[src/rtl/vin_wr_agen_pkg.sv]
// vin_pkg: shared FSM state type and parameter defaults for vin_wr_agen.
package vin_pkg;
    localparam int XY_W_DFLT      = 16;
    localparam int PIX_SHIFT_DFLT = 2;
    typedef enum logic [1:0] {IDLE, ACTIVE, DRAIN} state_t;
endpackage

[src/rtl/vin_wr_agen_if.sv]
// vin_wr_agen_if: pixel input stream and addressed write-request stream.
interface vin_wr_agen_if #(
    parameter int DATA_W = 16,
    parameter int ADDR_W = 32
);
    logic [DATA_W-1:0] vin_dat;
    logic              vin_valid;
    logic              vin_ready;
    logic              wr_valid;
    logic              wr_ready;
    logic [ADDR_W-1:0] wr_addr;
    logic [DATA_W-1:0] wr_dat;
    modport slave  (input vin_dat, vin_valid, wr_ready, output vin_ready, wr_valid, wr_addr, wr_dat);
    modport master (output vin_dat, vin_valid, wr_ready, input vin_ready, wr_valid, wr_addr, wr_dat);
endinterface

[src/rtl/vin_wr_agen_xy_cnt.sv]
// vin_xy_cnt: raster x/y counter with line wrap and last-pixel flag.
module vin_xy_cnt
    import vin_pkg::*;
#(
    parameter int XY_W = XY_W_DFLT
)(
    input  logic            clk,
    input  logic            rst,
    input  logic            clr,
    input  logic            adv,
    input  logic [XY_W-1:0] xres,
    input  logic [XY_W-1:0] yres,
    output logic [XY_W-1:0] x,
    output logic [XY_W-1:0] y,
    output logic            last
);
    logic [XY_W-1:0] r_x, r_y;
    logic            w_xend;
    // compare x+1 against the resolution so a zero resolution never underflows
    assign w_xend = (r_x + XY_W'(1)) == xres;
    assign last   = w_xend && ((r_y + XY_W'(1)) == yres);
    assign x      = r_x;
    assign y      = r_y;
    always_ff @(posedge clk) begin
        if (rst || clr) begin
            r_x <= '0;
            r_y <= '0;
        end else if (adv) begin
            r_x <= w_xend ? '0 : r_x + XY_W'(1);
            r_y <= w_xend ? r_y + XY_W'(1) : r_y;
        end
    end
endmodule

[src/rtl/vin_wr_agen.sv]
// vin_wr_agen: turns a raster pixel stream into addressed write requests.
// Optional crop window is compiled in with VIN_CROP_EN.
module vin_wr_agen
    import vin_pkg::*;
#(
    parameter int DATA_W    = 16,
    parameter int XY_W      = XY_W_DFLT,
    parameter int PIX_SHIFT = PIX_SHIFT_DFLT,
    parameter int ADDR_W    = 32
)(
    input  logic            vin_clk,
    input  logic            rst,
    input  logic            frame_sync_n,
    input  logic [XY_W-1:0] vin_xres,
    input  logic [XY_W-1:0] vin_yres,
`ifdef VIN_CROP_EN
    input  logic [XY_W-1:0] crop_x0,
    input  logic [XY_W-1:0] crop_y0,
    input  logic [XY_W-1:0] crop_w,
    input  logic [XY_W-1:0] crop_h,
`endif
    vin_wr_agen_if.slave    bus,
    output logic            frame_done,
    output logic            err_short,
    output logic            err_over
);
    localparam int FULL_W = 2 * XY_W + PIX_SHIFT;

    state_t              r_state, w_nxt;
    logic [XY_W-1:0]     r_xres, r_yres, w_x, w_y, w_dx, w_dy;
    logic                w_sync, w_acc, w_act, w_last, w_in, w_res_ok;
    logic                w_wr, w_done, w_over, w_short;
    logic                r_wr_valid, r_done, r_over, r_short;
    logic [ADDR_W-1:0]   r_wr_addr, w_addr;
    logic [DATA_W-1:0]   r_wr_dat;
    logic [FULL_W-1:0]   w_full;

    assign w_sync        = ~frame_sync_n;
    assign bus.vin_ready = ~rst & frame_sync_n & (~r_wr_valid | bus.wr_ready);
    assign w_acc         = bus.vin_valid & bus.vin_ready;
    assign w_act         = r_state == ACTIVE;
    assign w_res_ok      = (|vin_xres) && (|vin_yres);

    vin_xy_cnt #(.XY_W(XY_W)) u_cnt (
        .clk  (vin_clk),
        .rst  (rst),
        .clr  (w_sync),
        .adv  (w_acc & w_act),
        .xres (r_xres),
        .yres (r_yres),
        .x    (w_x),
        .y    (w_y),
        .last (w_last)
    );

`ifdef VIN_CROP_EN
    logic [XY_W-1:0] r_cx0, r_cy0, r_cw, r_ch;
    always_ff @(posedge vin_clk) begin
        if (rst) begin
            r_cx0 <= '0;
            r_cy0 <= '0;
            r_cw  <= '0;
            r_ch  <= '0;
        end else if (w_sync) begin
            r_cx0 <= crop_x0;
            r_cy0 <= crop_y0;
            r_cw  <= crop_w;
            r_ch  <= crop_h;
        end
    end
    // offsets are only trusted once the lower bound check has passed
    assign w_dx = w_x - r_cx0;
    assign w_dy = w_y - r_cy0;
    assign w_in = (w_x >= r_cx0) && (w_dx < r_cw) && (w_y >= r_cy0) && (w_dy < r_ch);
`else
    assign w_dx = w_x;
    assign w_dy = w_y;
    assign w_in = 1'b1;
`endif

    assign w_full = (FULL_W'(w_dy) << (XY_W + PIX_SHIFT)) | (FULL_W'(w_dx) << PIX_SHIFT);
    assign w_addr = ADDR_W'(w_full);

    always_comb begin
        w_nxt   = w_sync ? (w_res_ok ? ACTIVE : IDLE) : (w_acc && w_act && w_last) ? DRAIN : r_state;
        w_wr    = w_acc && w_act && w_in;
        w_done  = w_acc && w_act && w_last;
        w_over  = w_acc && !w_act;
        w_short = w_sync && w_act;
    end

    always_ff @(posedge vin_clk) begin
        if (rst) begin
            r_state <= IDLE;
            r_xres  <= '0;
            r_yres  <= '0;
        end else begin
            r_state <= w_nxt;
            if (w_sync) begin
                r_xres <= vin_xres;
                r_yres <= vin_yres;
            end
        end
    end

    always_ff @(posedge vin_clk) begin
        if (rst) begin
            r_wr_valid <= 1'b0;
            r_wr_addr  <= '0;
            r_wr_dat   <= '0;
            r_done     <= 1'b0;
            r_over     <= 1'b0;
            r_short    <= 1'b0;
        end else begin
            if (w_wr) begin
                r_wr_valid <= 1'b1;
                r_wr_addr  <= w_addr;
                r_wr_dat   <= bus.vin_dat;
            end else if (bus.wr_ready) begin
                r_wr_valid <= 1'b0;
            end
            r_done  <= w_done;
            r_over  <= w_over;
            r_short <= w_short;
        end
    end

    assign bus.wr_valid = r_wr_valid;
    assign bus.wr_addr  = r_wr_addr;
    assign bus.wr_dat   = r_wr_dat;
    assign frame_done   = r_done;
    assign err_over     = r_over;
    assign err_short    = r_short;
endmodule

[src/flat_wrapper.sv]
// flat-port wrapper written by rule: the top's interface ports become plain ports
module vin_wr_agen_flat import vin_pkg::*;
#(
    parameter int DATA_W    = 16,
    parameter int XY_W      = XY_W_DFLT,
    parameter int PIX_SHIFT = PIX_SHIFT_DFLT,
    parameter int ADDR_W    = 32
)
  (vin_clk, rst, frame_sync_n, vin_xres, vin_yres, frame_done, err_short, err_over, bus_vin_dat, bus_vin_valid, bus_wr_ready, bus_vin_ready, bus_wr_valid, bus_wr_addr, bus_wr_dat);
  vin_wr_agen_if #(.DATA_W(DATA_W), .ADDR_W(ADDR_W)) bus_i ();
  input  logic vin_clk;
  input  logic rst;
  input  logic frame_sync_n;
  input  logic [XY_W-1:0] vin_xres;
  input  logic [XY_W-1:0] vin_yres;
  output logic frame_done;
  output logic err_short;
  output logic err_over;
  input wire logic [$bits(bus_i.vin_dat)-1:0] bus_vin_dat;
  input wire logic [$bits(bus_i.vin_valid)-1:0] bus_vin_valid;
  input wire logic [$bits(bus_i.wr_ready)-1:0] bus_wr_ready;
  output wire logic [$bits(bus_i.vin_ready)-1:0] bus_vin_ready;
  output wire logic [$bits(bus_i.wr_valid)-1:0] bus_wr_valid;
  output wire logic [$bits(bus_i.wr_addr)-1:0] bus_wr_addr;
  output wire logic [$bits(bus_i.wr_dat)-1:0] bus_wr_dat;
  assign bus_i.vin_dat = bus_vin_dat;
  assign bus_i.vin_valid = bus_vin_valid;
  assign bus_i.wr_ready = bus_wr_ready;
  assign bus_vin_ready = bus_i.vin_ready;
  assign bus_wr_valid = bus_i.wr_valid;
  assign bus_wr_addr = bus_i.wr_addr;
  assign bus_wr_dat = bus_i.wr_dat;
  vin_wr_agen #(.DATA_W(DATA_W), .XY_W(XY_W), .PIX_SHIFT(PIX_SHIFT), .ADDR_W(ADDR_W)) u_core (.vin_clk(vin_clk), .rst(rst), .frame_sync_n(frame_sync_n), .vin_xres(vin_xres), .vin_yres(vin_yres), .bus(bus_i), .frame_done(frame_done), .err_short(err_short), .err_over(err_over));
endmodule
[config.mk]
export PLATFORM = ihp-sg13g2
export DESIGN_NAME = vin_wr_agen_flat
export DESIGN_NICKNAME = d
export VERILOG_FILES = /design/src/rtl/vin_wr_agen_pkg.sv /design/src/rtl/vin_wr_agen_if.sv /design/src/rtl/vin_wr_agen_xy_cnt.sv /design/src/rtl/vin_wr_agen.sv /design/src/flat_wrapper.sv
export SDC_FILE = /design/constraint.sdc
export NUM_CORES = 1
export LEC_CHECK = 0
export BUFFER_PORTS_ARGS = -buffer_cell sg13g2_buf_2
export CAP_MARGIN = 30
export CORE_MARGIN = 18
export CORE_UTILIZATION = 55
export DETAILED_ROUTE_END_ITERATION = 6
export GPL_TIMING_DRIVEN = 0
export PLACE_DENSITY = 0.76
export SYNTH_ARGS = -nofsm -noshare
export SYNTH_HDL_FRONTEND = slang
export SYNTH_SLANG_ARGS = --single-unit
[constraint.sdc]
create_clock -name vin_clk -period 3.4 [get_ports vin_clk]
set_input_delay 0.17 -clock vin_clk [delete_from_list [all_inputs] [get_ports vin_clk]]
set_output_delay 0.17 -clock vin_clk [all_outputs]
set_load 0.1 [all_outputs]
# Word level (Yosys, flattened, before mapping)
# Index checks and enable logic that the tools add are counted.
# classes
addsub	2
mul	0
n_div	0
n_lt_le_gt_ge	0
n_eq_ne	4
n_shift	0
n_mux	6
bitwise_logic	9
reduce_logical	12
# ops
operator	count
16-bit by 1-bit adder with 16-bit output, second input constant	2
16-bit == test	2
32-bit by 18-bit bitwise OR with 32-bit output	1
16-bit OR reduction	2
16-bit two-way mux	1
1-bit logical AND	6
1-bit AND	4
2-bit two-way mux	2
1-bit two-way mux	3
1-bit NOT	3
2-bit by 1-bit == test with 1-bit output, second input constant	1
2-bit by 1-bit != test with 1-bit output, second input constant	1
2-bit AND reduction	1
2-bit nonzero test	1
1-bit zero test	1
1-bit logical OR	1
1-bit bitwise OR	1
# word_totals
register_bits	118
latchBits	0
ramBits	0
mem_bits_ro	0
memories	0

# Logic depth before layout (Yosys ltp)
# Gate-level depths: netlist of run 1.
# depth
depth_word	8
mapped_depth	12
mapped_depth_nobuf	7

# Cells and area by module
# From an unflattened synthesis of run 1, not the netlist that was laid out.
# unflattened
hier_cells	784
area_unflattened_um2	12074.8
# by_module_without_submodules
module	instances	cells_per_inst	area_each_um2
vin_wr_agen	1	376	6608.0
vin_xy_cnt	1	408	5466.7

# Worst setup path before layout of run 1
# OpenSTA, ideal clock, no wires.
# synth_timing
path_kind	register to register
from	register u_core.r_wr_valid, in the netlist u_core.bus.wr_valid
to	register u_core.u_cnt.r_y[5], in the netlist u_core.u_cnt.y[5]
setup_ns	0.122
arrival_time_ns	1.796
required_ns	3.278
setup_slack_ns	1.482
path_stages_with_launch	10
n_path_buf	3
period_less_slack_ns	1.918
path_cell_list	dfrbpq_1 -> nand2b_1 -> and2_1 -> buf_1 -> and3_1 -> buf_2 -> nand4_1 -> buf_4 -> nor3_1 -> mux2_1
# synth_between
elab_chain_cells	6
# synth_rtl
element	line_no	text
start, declared	vin_wr_agen.sv:33	logic r_wr_valid, r_done, r_over, r_short;
start signal, assigned	vin_wr_agen.sv:108	r_wr_valid <= 1'b0;
start signal, assigned	vin_wr_agen.sv:116	r_wr_valid <= 1'b1;
start signal, assigned	vin_wr_agen.sv:120	r_wr_valid <= 1'b0;
1-bit NOT	vin_wr_agen.sv:39	assign bus.vin_ready = ~rst & frame_sync_n & (~r_wr_valid | bus.wr_ready);
1-bit bitwise OR	vin_wr_agen.sv:39	
1-bit AND	vin_wr_agen.sv:39	
named net bus_vin_ready	flat_wrapper.sv:22	output wire logic [$bits(bus_i.vin_ready)-1:0] bus_vin_ready;
1-bit AND	vin_wr_agen.sv:40	assign w_acc = bus.vin_valid & bus.vin_ready;
1-bit AND	vin_wr_agen.sv:48	.adv (w_acc & w_act),
2-bit AND reduction (no line)	-	
end signal, assigned	vin_wr_agen_xy_cnt.sv:30	r_y <= w_xend ? r_y + XY_W'(1) : r_y;
end, declared	vin_wr_agen_xy_cnt.sv:17	logic [XY_W-1:0] r_x, r_y;
# The timed path passes the listed nets, and every way through them passes these cells.
# A chain may end at the register's enable or synchronous reset.

# Final worst setup path of run 1
# layout_timing
from	register u_core.u_cnt.r_x[0], in the netlist u_core.u_cnt.x[0]
to	register u_core.u_cnt.r_y[0], in the netlist u_core.u_cnt.y[0]
# layout_between
elab_chain_cells	3
# layout_rtl
element	line_no	text
start, declared	vin_wr_agen_xy_cnt.sv:17	
start signal, assigned	vin_wr_agen_xy_cnt.sv:29	r_x <= w_xend ? '0 : r_x + XY_W'(1);
16-bit by 1-bit adder with 16-bit output	vin_wr_agen_xy_cnt.sv:20	assign w_xend = (r_x + XY_W'(1)) == xres;
16-bit == test	vin_wr_agen_xy_cnt.sv:20	
2-bit AND reduction (no line)	-	
# Every way passes these cells.

==> impl_metrics.csv, run 1 <==
group,metric,value,unit
worst_setup_path,crit_path_frequent_cell,"buf_1",
logic_synthesis,synthTopCellsByArea,"dfrbpq_1 (49%), nand2_1 (9.2%), a21oi_1 (7.6%)",
logic_synthesis,post-synth-top-area-cell,"dfrbpq_1",
pwr,internal_power,3.366,mW
floorplan,tapCellCount,0,
worst_setup_path,crit_buf_inv,8,
clock_tree,cts.clk_slew.worst_paths,0.02,ns
worst_setup_path,critical_path_arrival,2.83,ns
pwr,power_density,255.2,nW/um^2
worst_setup_path,worst_path_largest_cell_delay,0.26,ns
global_route,grt_pass1_vias,6092,
job,max_cap_violations,0,
clock_tree,root_buffer,"buf_8",
placed_design,placed_area,13640,sq um
clock_tree,cts_buffer_depth,3,
worst_setup_path,r2r_cells,15,
finish,final_cells,1098,
finish,stdcell_area,15810,sq um
placed_design,hpwl,19040,um
routing,viasPerCell,5.441,
sta,hold_viol,0,
status,status,"complete, but fails checks",
worst_setup_path,critPathLaunch,"u_core.u_cnt.x[0]",
global_route,antenna_found_initial,0,
logic_synthesis,netlist_instances,738,
worst_setup_path,crit_family,"buffers and inverters",
logic_synthesis,yosys_warnings,1,
worst_setup_path,crit_fanout,8,
sta,finalSetupViolations,0,
routing,routed_wl,26010,um
routing,vias,5974,
floorplan,num_rows,38,
pwr,pwr-share-comb,4.8,%
routing,detail-route-antenna-nets,0,
sta,fin_crit,2.599,ns
floorplan,core,20750,sq um
finish,area_delta_synth_final,36.88,%
worst_setup_path,cpMaxStageDelayCell,"a221oi_1",
clock_tree,clk_latency,0.37,ns
pwr,clkPwrFrac,48.3,%
pwr,p_sw_share,16.58,%
placed_design,dpl.cell_count,1000,
clock_tree,cts_resized,0,
logic_synthesis,ys_ff_latch,116,
worst_setup_path,cp-start-kind,"flip-flop",
finish,layout-drive-gt1-share,16.12,%
worst_setup_path,crit_type,"flip-flop to flip-flop",
routing,avgRoutedWirePerCell,23.69,um
pwr,leakagePower,419.6,nW
worst_setup_path,required,3.63,ns
placed_design,place_congestion,0.5460,
logic_synthesis,yosysTopAreaCellShare,49.19,%
sta,tightest_slew,0.2879,ns
global_route,grt_max_degree,17,
logic_synthesis,synth_seq_area_share,49.19,%
sta,fin_crit_sh,76.44,%
pwr,seqPwrFrac,46.9,%
routing,drt_first_pass_iters,4,
floorplan,top_level_ports,106,
sta,slew_viol_final,0,
worst_setup_path,setup.reg_to_reg.worst_slack,0.80,ns
pwr,power.switching,0.6692,mW
clock_tree,cts_tree,"done",
logic_synthesis,synth_area,11550,sq um
worst_setup_path,cp-end-kind,"flip-flop",
sta,setup_tns,0,ns
worst_setup_path,rr_startpoint,"u_core.u_cnt.x[0]",
worst_setup_path,crit_chain,"buf_8 -> buf_1 -> and3_2 -> buf_8 -> buf_1 -> nand2_1 -> mux2_1 -> a221oi_1 -> nand4_1 -> buf_4 -> buf_1 -> buf_4 -> buf_1 -> xnor2_1 -> nor2_1",
clock_tree,numCtsBuffers,49,
floorplan,die_area,32740,sq um
hold_path,hold_class,"input pin to flip-flop",
finish,antenna_cells,0,
pwr,p_total,4.035,mW
routing,drc,0,
pwr,vdd_drop_max,0.004716,V
sta,rsz0062_at_grt,"false",
clock_tree,htree_levels,5,
floorplan,initial_core_util,55.67,%
placed_design,port_buffers,102,
logic_synthesis,ys_types,36,
clock_tree,clock-sinks,116,
worst_setup_path,cp-endpoint,"u_core.u_cnt.y[0]",
finish,final_util,76.19,%
global_route,overflow,0,
floorplan,die_y,180.9,um
status,violations,"max-fanout violations",
global_route,grt_first_pass_wirelength,40630,um
sta,finalClockSkew,0.008507,ns
floorplan,die-width,180.9,um
sta,fmax,0.3848,GHz
sta,worst_slew_margin_rel,88.52,%
finish,num-nets-final,1141,
global_route,grt_usage,10.73,%
worst_setup_path,cp_num_cells,15,
routing,drt_first_iter_violations,341,
worst_setup_path,r2r_end,"u_core.u_cnt.y[0]",
logic_synthesis,avgSynthCellArea,15.65,sq um
sta,drv_fanout,1,
## what timing repair did
item | CTS | global route
setup buffers | 0 | 0
hold endpoints to repair | 37 | 0
hold buffers | 37 | 0
endpoints found under the setup margin | 0 | 0
## worst min-delay path, delay by kind of cell
kind	cells	cell delay, ns
AND/OR/NAND/NOR	1	0.04
buffers and inverters	1	0.06
AO/OA/AOI/OAI	1	0.06
## metal layers
metal	track usage, %	vias up	wire length (um)
Metal1	-	3160	-
Metal2	27.17	2672	13450
Metal3	16.93	142	11800
Metal4	0	0	757
Metal5	0	-	0
## synthesized netlist by cell type, drive strengths merged
master / instances
nand2: 148
dfrbpq: 116
a21oi: 97
buf: 72
nand2b: 48
nor2: 29
nor4: 20
o21ai: 20
inv: 19
nand4: 19
xor2: 18
mux2: 17
nor3: 17
nand3: 15
xnor2: 15
nor2b: 14
and2: 10
or3: 10
or4: 7
and4: 6
nand3b: 6
and3: 4
or2: 3
a21o: 2
a22oi: 2
a221oi: 1
mux4: 1
tiehi: 1
tielo: 1
## stage by stage
stage / worst slack (ns) / hold slack (ns)
floorplan: 1.482 / 0.2520
global placement: 1.475 / 0.2807
detailed placement: 0.8880 / 0.2862
CTS: 0.8340 / 0.001601
global route: 0.6059 / 0.003009
finish: 0.8012 / 0.01142
## worst min-delay path by stage
stage                          from              endpoint  slack (ns)  depth (start not counted)
5_1_grt                 vin_yres[9]      u_core.r_yres[9]       0.003                          3
2_1_floorplan         bus_vin_valid       u_core.err_over        0.25                          2
4_1_cts                 vin_xres[9]      u_core.r_xres[9]       0.002                          3
6_report               vin_yres[13]     u_core.r_yres[13]        0.01                          3
3_3_place_gp      u_core.r_state[1]     u_core.r_state[1]        0.28                          2
3_5_place_dp   u_core.bus.wr_dat[1]  u_core.bus.wr_dat[1]        0.29                          2
## final cells by class
cell class                 instances  area, sq um
inverter                          19        103.4
sequential                       116         5683
fill                             915         4941
clock buffer                      49         1504
multi-input combinational        529         5093
buffer                            72        658.6
clock inverter                    12        65.32
tie                              118        856.4
timing repair buffer             183         1849
## power by group through the flow
stage                     combinational, mW  sequential, mW  clock (mW)
after floorplan                      0.0948            1.91           0
after global placement                0.152            1.90           0
after detailed placement              0.162            1.90           0
after CTS                             0.188            1.89        1.96
after global routing                  0.212            1.89        2.04
final                                 0.194            1.89        1.95
## registers in the layout, indices dropped and copies added (netlist names)
| signal | cells |
|---|---|
| u_core.err_over | 1 |
| u_core.bus.wr_valid | 1 |
| u_core.frame_done | 1 |
| u_core.bus.wr_addr | 30 |
| u_core.u_cnt.y | 16 |
| u_core.err_short | 1 |
| u_core.bus.wr_dat | 16 |
| u_core.r_xres | 16 |
| u_core.u_cnt.x | 16 |
| u_core.r_state | 2 |
| u_core.r_yres | 16 |
## cell usage in the layout (no fill, tap or decap), drive strengths merged, types with 6 or more instances in the layout
master and n:
buf 267, nand2 148, dfrbpq 116, tiehi 116
a21oi 97, nand2b 48, dlygate4sd3 37, inv 31
nor2 29, o21ai 20, nor4 20, nand4 19
xor2 18, mux2 17, nor3 17, nand3 15
xnor2 15, nor2b 14, and2 10, or3 10
or4 7, and4 6, nand3b 6
## kinds of logic (layout without fill, tap and decap cells)
family          Yosys count  after routing  synth area share [%]
mux                      18             18                 3.000
simple gates            356            356                 27.22
buf+inv                  91            335                 6.597
flops                   116            116                 49.19
other cells               2            118                0.1256
xor+xnor                 33             33                 4.146
compound gates          122            122                 9.721
No activity file was read; power rests on OpenSTA's default activity.
==> run 2, diff against run 1 <==
CORE_UTILIZATION = 52   (was 55)
PLACE_DENSITY = 0.75   (was 0.76)
clock period = 2.3 ns   (was 3.4 ns; I/O delays follow)
==> impl_metrics.csv, run 2 (synthesis results as in run 1) <==
group,metric,value,unit
floorplan,num_rows,39,
worst_setup_path,cp-endpoint,"u_core.u_cnt.y[12]",
floorplan,top_level_ports,106,
global_route,grt_usage,10.17,%
hold_path,hold_class,"input pin to flip-flop",
global_route,overflow,0,
sta,slew_viol_final,0,
finish,final_common_cell,"nand2_1",
routing,drc,0,
routing,detail-route-antenna-nets,0,
floorplan,die-width,185.1,um
worst_setup_path,cp-start-kind,"flip-flop",
sta,fmax,0.4603,GHz
finish,final_util,73.37,%
clock_tree,cts.clk_slew.worst_paths,0.02,ns
sta,worst_slew_margin_rel,88.09,%
global_route,grt_first_pass_wirelength,40000,um
routing,drt_first_iter_violations,245,
pwr,leakagePower,477.5,nW
worst_setup_path,crit_type,"flip-flop to flip-flop",
worst_setup_path,required,2.53,ns
clock_tree,cts_buffer_depth,3,
worst_setup_path,crit_fanout,8,
floorplan,initial_core_util,52.66,%
finish,largest_reg_flops,30,
clock_tree,clock-sinks,116,
worst_setup_path,critical_path_arrival,2.40,ns
worst_setup_path,r2r_end,"u_core.u_cnt.y[12]",
clock_tree,clk_latency,0.36,ns
sta,holdWs,0.03805,ns
finish,antenna_cells,0,
global_route,antenna_found_initial,0,
sta,finalClockSkew,0.006621,ns
finish,layout-drive-gt1-share,16.56,%
routing,routed_wl,25720,um
routing,drt_first_pass_iters,4,
pwr,power_density,371.7,nW/um^2
floorplan,die_area,34240,sq um
placed_design,pre_cts_slack,-0.2357,ns
global_route,grt_pass1_vias,6099,
floorplan,tapCellCount,0,
status,status,"complete, but fails checks",
routing,avgRoutedWirePerCell,23.03,um
placed_design,port_buffers,102,
sta,drv_fanout,1,
global_route,grt_max_degree,17,
pwr,vdd_drop_max,0.009194,V
finish,most-common-layout-cells,"nand2_1 (147), buf_2 (118), dfrbpq_1 (116), tiehi (116), a21oi_1 (97)",
clock_tree,htree_levels,5,
clock_tree,numCtsBuffers,49,
sta,setup_tns,0,ns
placed_design,place_congestion,0.5112,
finish,area_delta_synth_final,39.31,%
sta,fin_crit_sh,94.46,%
placed_design,hpwl,19260,um
worst_setup_path,setup.reg_to_reg.worst_slack,0.13,ns
routing,viasPerCell,5.351,
status,violations,"max-fanout violations",
job,max_cap_violations,0,
worst_setup_path,rr_startpoint,"u_core.u_cnt.x[0]",
sta,finalSetupViolations,0,
floorplan,core,21940,sq um
floorplan,die_y,185.1,um
sta,hold_viol,0,
pwr,p_total,5.982,mW
sta,fin_crit,2.173,ns
sta,setup_slack,0.1274,ns
finish,num-nets-final,1160,
worst_setup_path,cp-end-kind,"flip-flop",
sta,tightest_slew,0.2987,ns
worst_setup_path,r2r_cells,15,
clock_tree,root_buffer,"buf_8",
clock_tree,cts_tree,"done",
worst_setup_path,critPathLaunch,"u_core.u_cnt.x[0]",
routing,vias,5977,
run 2: changes by cell type in the layout (fill, tap and decap cells not counted):
cell	delta
buf_2	+5
buf_4	+2
dlygate4sd3_1	+12
nor4_2	+1
nor4_1	-1
run 2: worst max-delay path: stages (launching register included):
cell	delay, ns
dfrbpq_1	0.18
buf_8	0.07
buf_4	0.11
and3_2	0.15
buf_8	0.07
buf_2	0.11
nand4_1	0.19
mux2_1	0.18
nor4_2	0.16
nand4_1	0.19
buf_4	0.12
buf_2	0.12
buf_4	0.11
buf_4	0.10
o21ai_1	0.10
a21oi_1	0.08
run 2: per-layer routing:
metal / track usage (%) / vias to the layer above / wire length (um)
Metal1: - / 3190 / -
Metal2: 25.04 / 2652 / 12890
Metal3: 16.42 / 129 / 11610
Metal4: 0.1576 / 6 / 1137
Metal5: 0 / - / 77
run 2: how the worst min path moves through the flow:
stage / from / to / slack, ns / cells past startpoint
floorplan: bus_vin_valid / u_core.err_over / 0.20 / 2
CTS: bus_wr_ready / u_core.bus.wr_valid / 0.01 / 3
global route: bus_wr_ready / u_core.bus.wr_valid / 0.02 / 3
finish: bus_wr_ready / u_core.bus.wr_valid / 0.04 / 3
detailed placement: u_core.bus.wr_dat[1] / u_core.bus.wr_dat[1] / 0.29 / 2
global placement: u_core.r_state[1] / u_core.r_state[1] / 0.28 / 2
run 2: through the flow:
step | cells | instance area, sq um
after floorplan | 854 | 12390
after global placement | 956 | 13320
after detailed placement | 1000 | 13640
after CTS | 1110 | 16020
after global routing | 1117 | 16090
final | 1117 | 16090
run 2: area by class of cell:
cell class / instances / area [sq um]
fillers: 1005 / 5842
flip-flops and latches: 116 / 5683
multi-input cells: 529 / 5104
repair buffers: 202 / 2119
clock buffers: 49 / 1504
tie cells: 118 / 856.4
plain buffers: 72 / 658.6
inverters: 19 / 103.4
clock inverters: 12 / 65.32
run 2: repair_timing:
item,in CTS,in global routing
setup endpoints to repair,23,21
gates resized for setup,4,4
setup buffers,0,7
pin swaps,2,5
hold buffers,49,0
hold endpoints to repair,49,0
run 2: where the power goes:
group | switching [mW] | internal (mW)
Combinational | 0.163 | 0.139
Clock | 0.813 | 2.07
Sequential | 0.0178 | 2.78
Total | 0.994 | 4.99
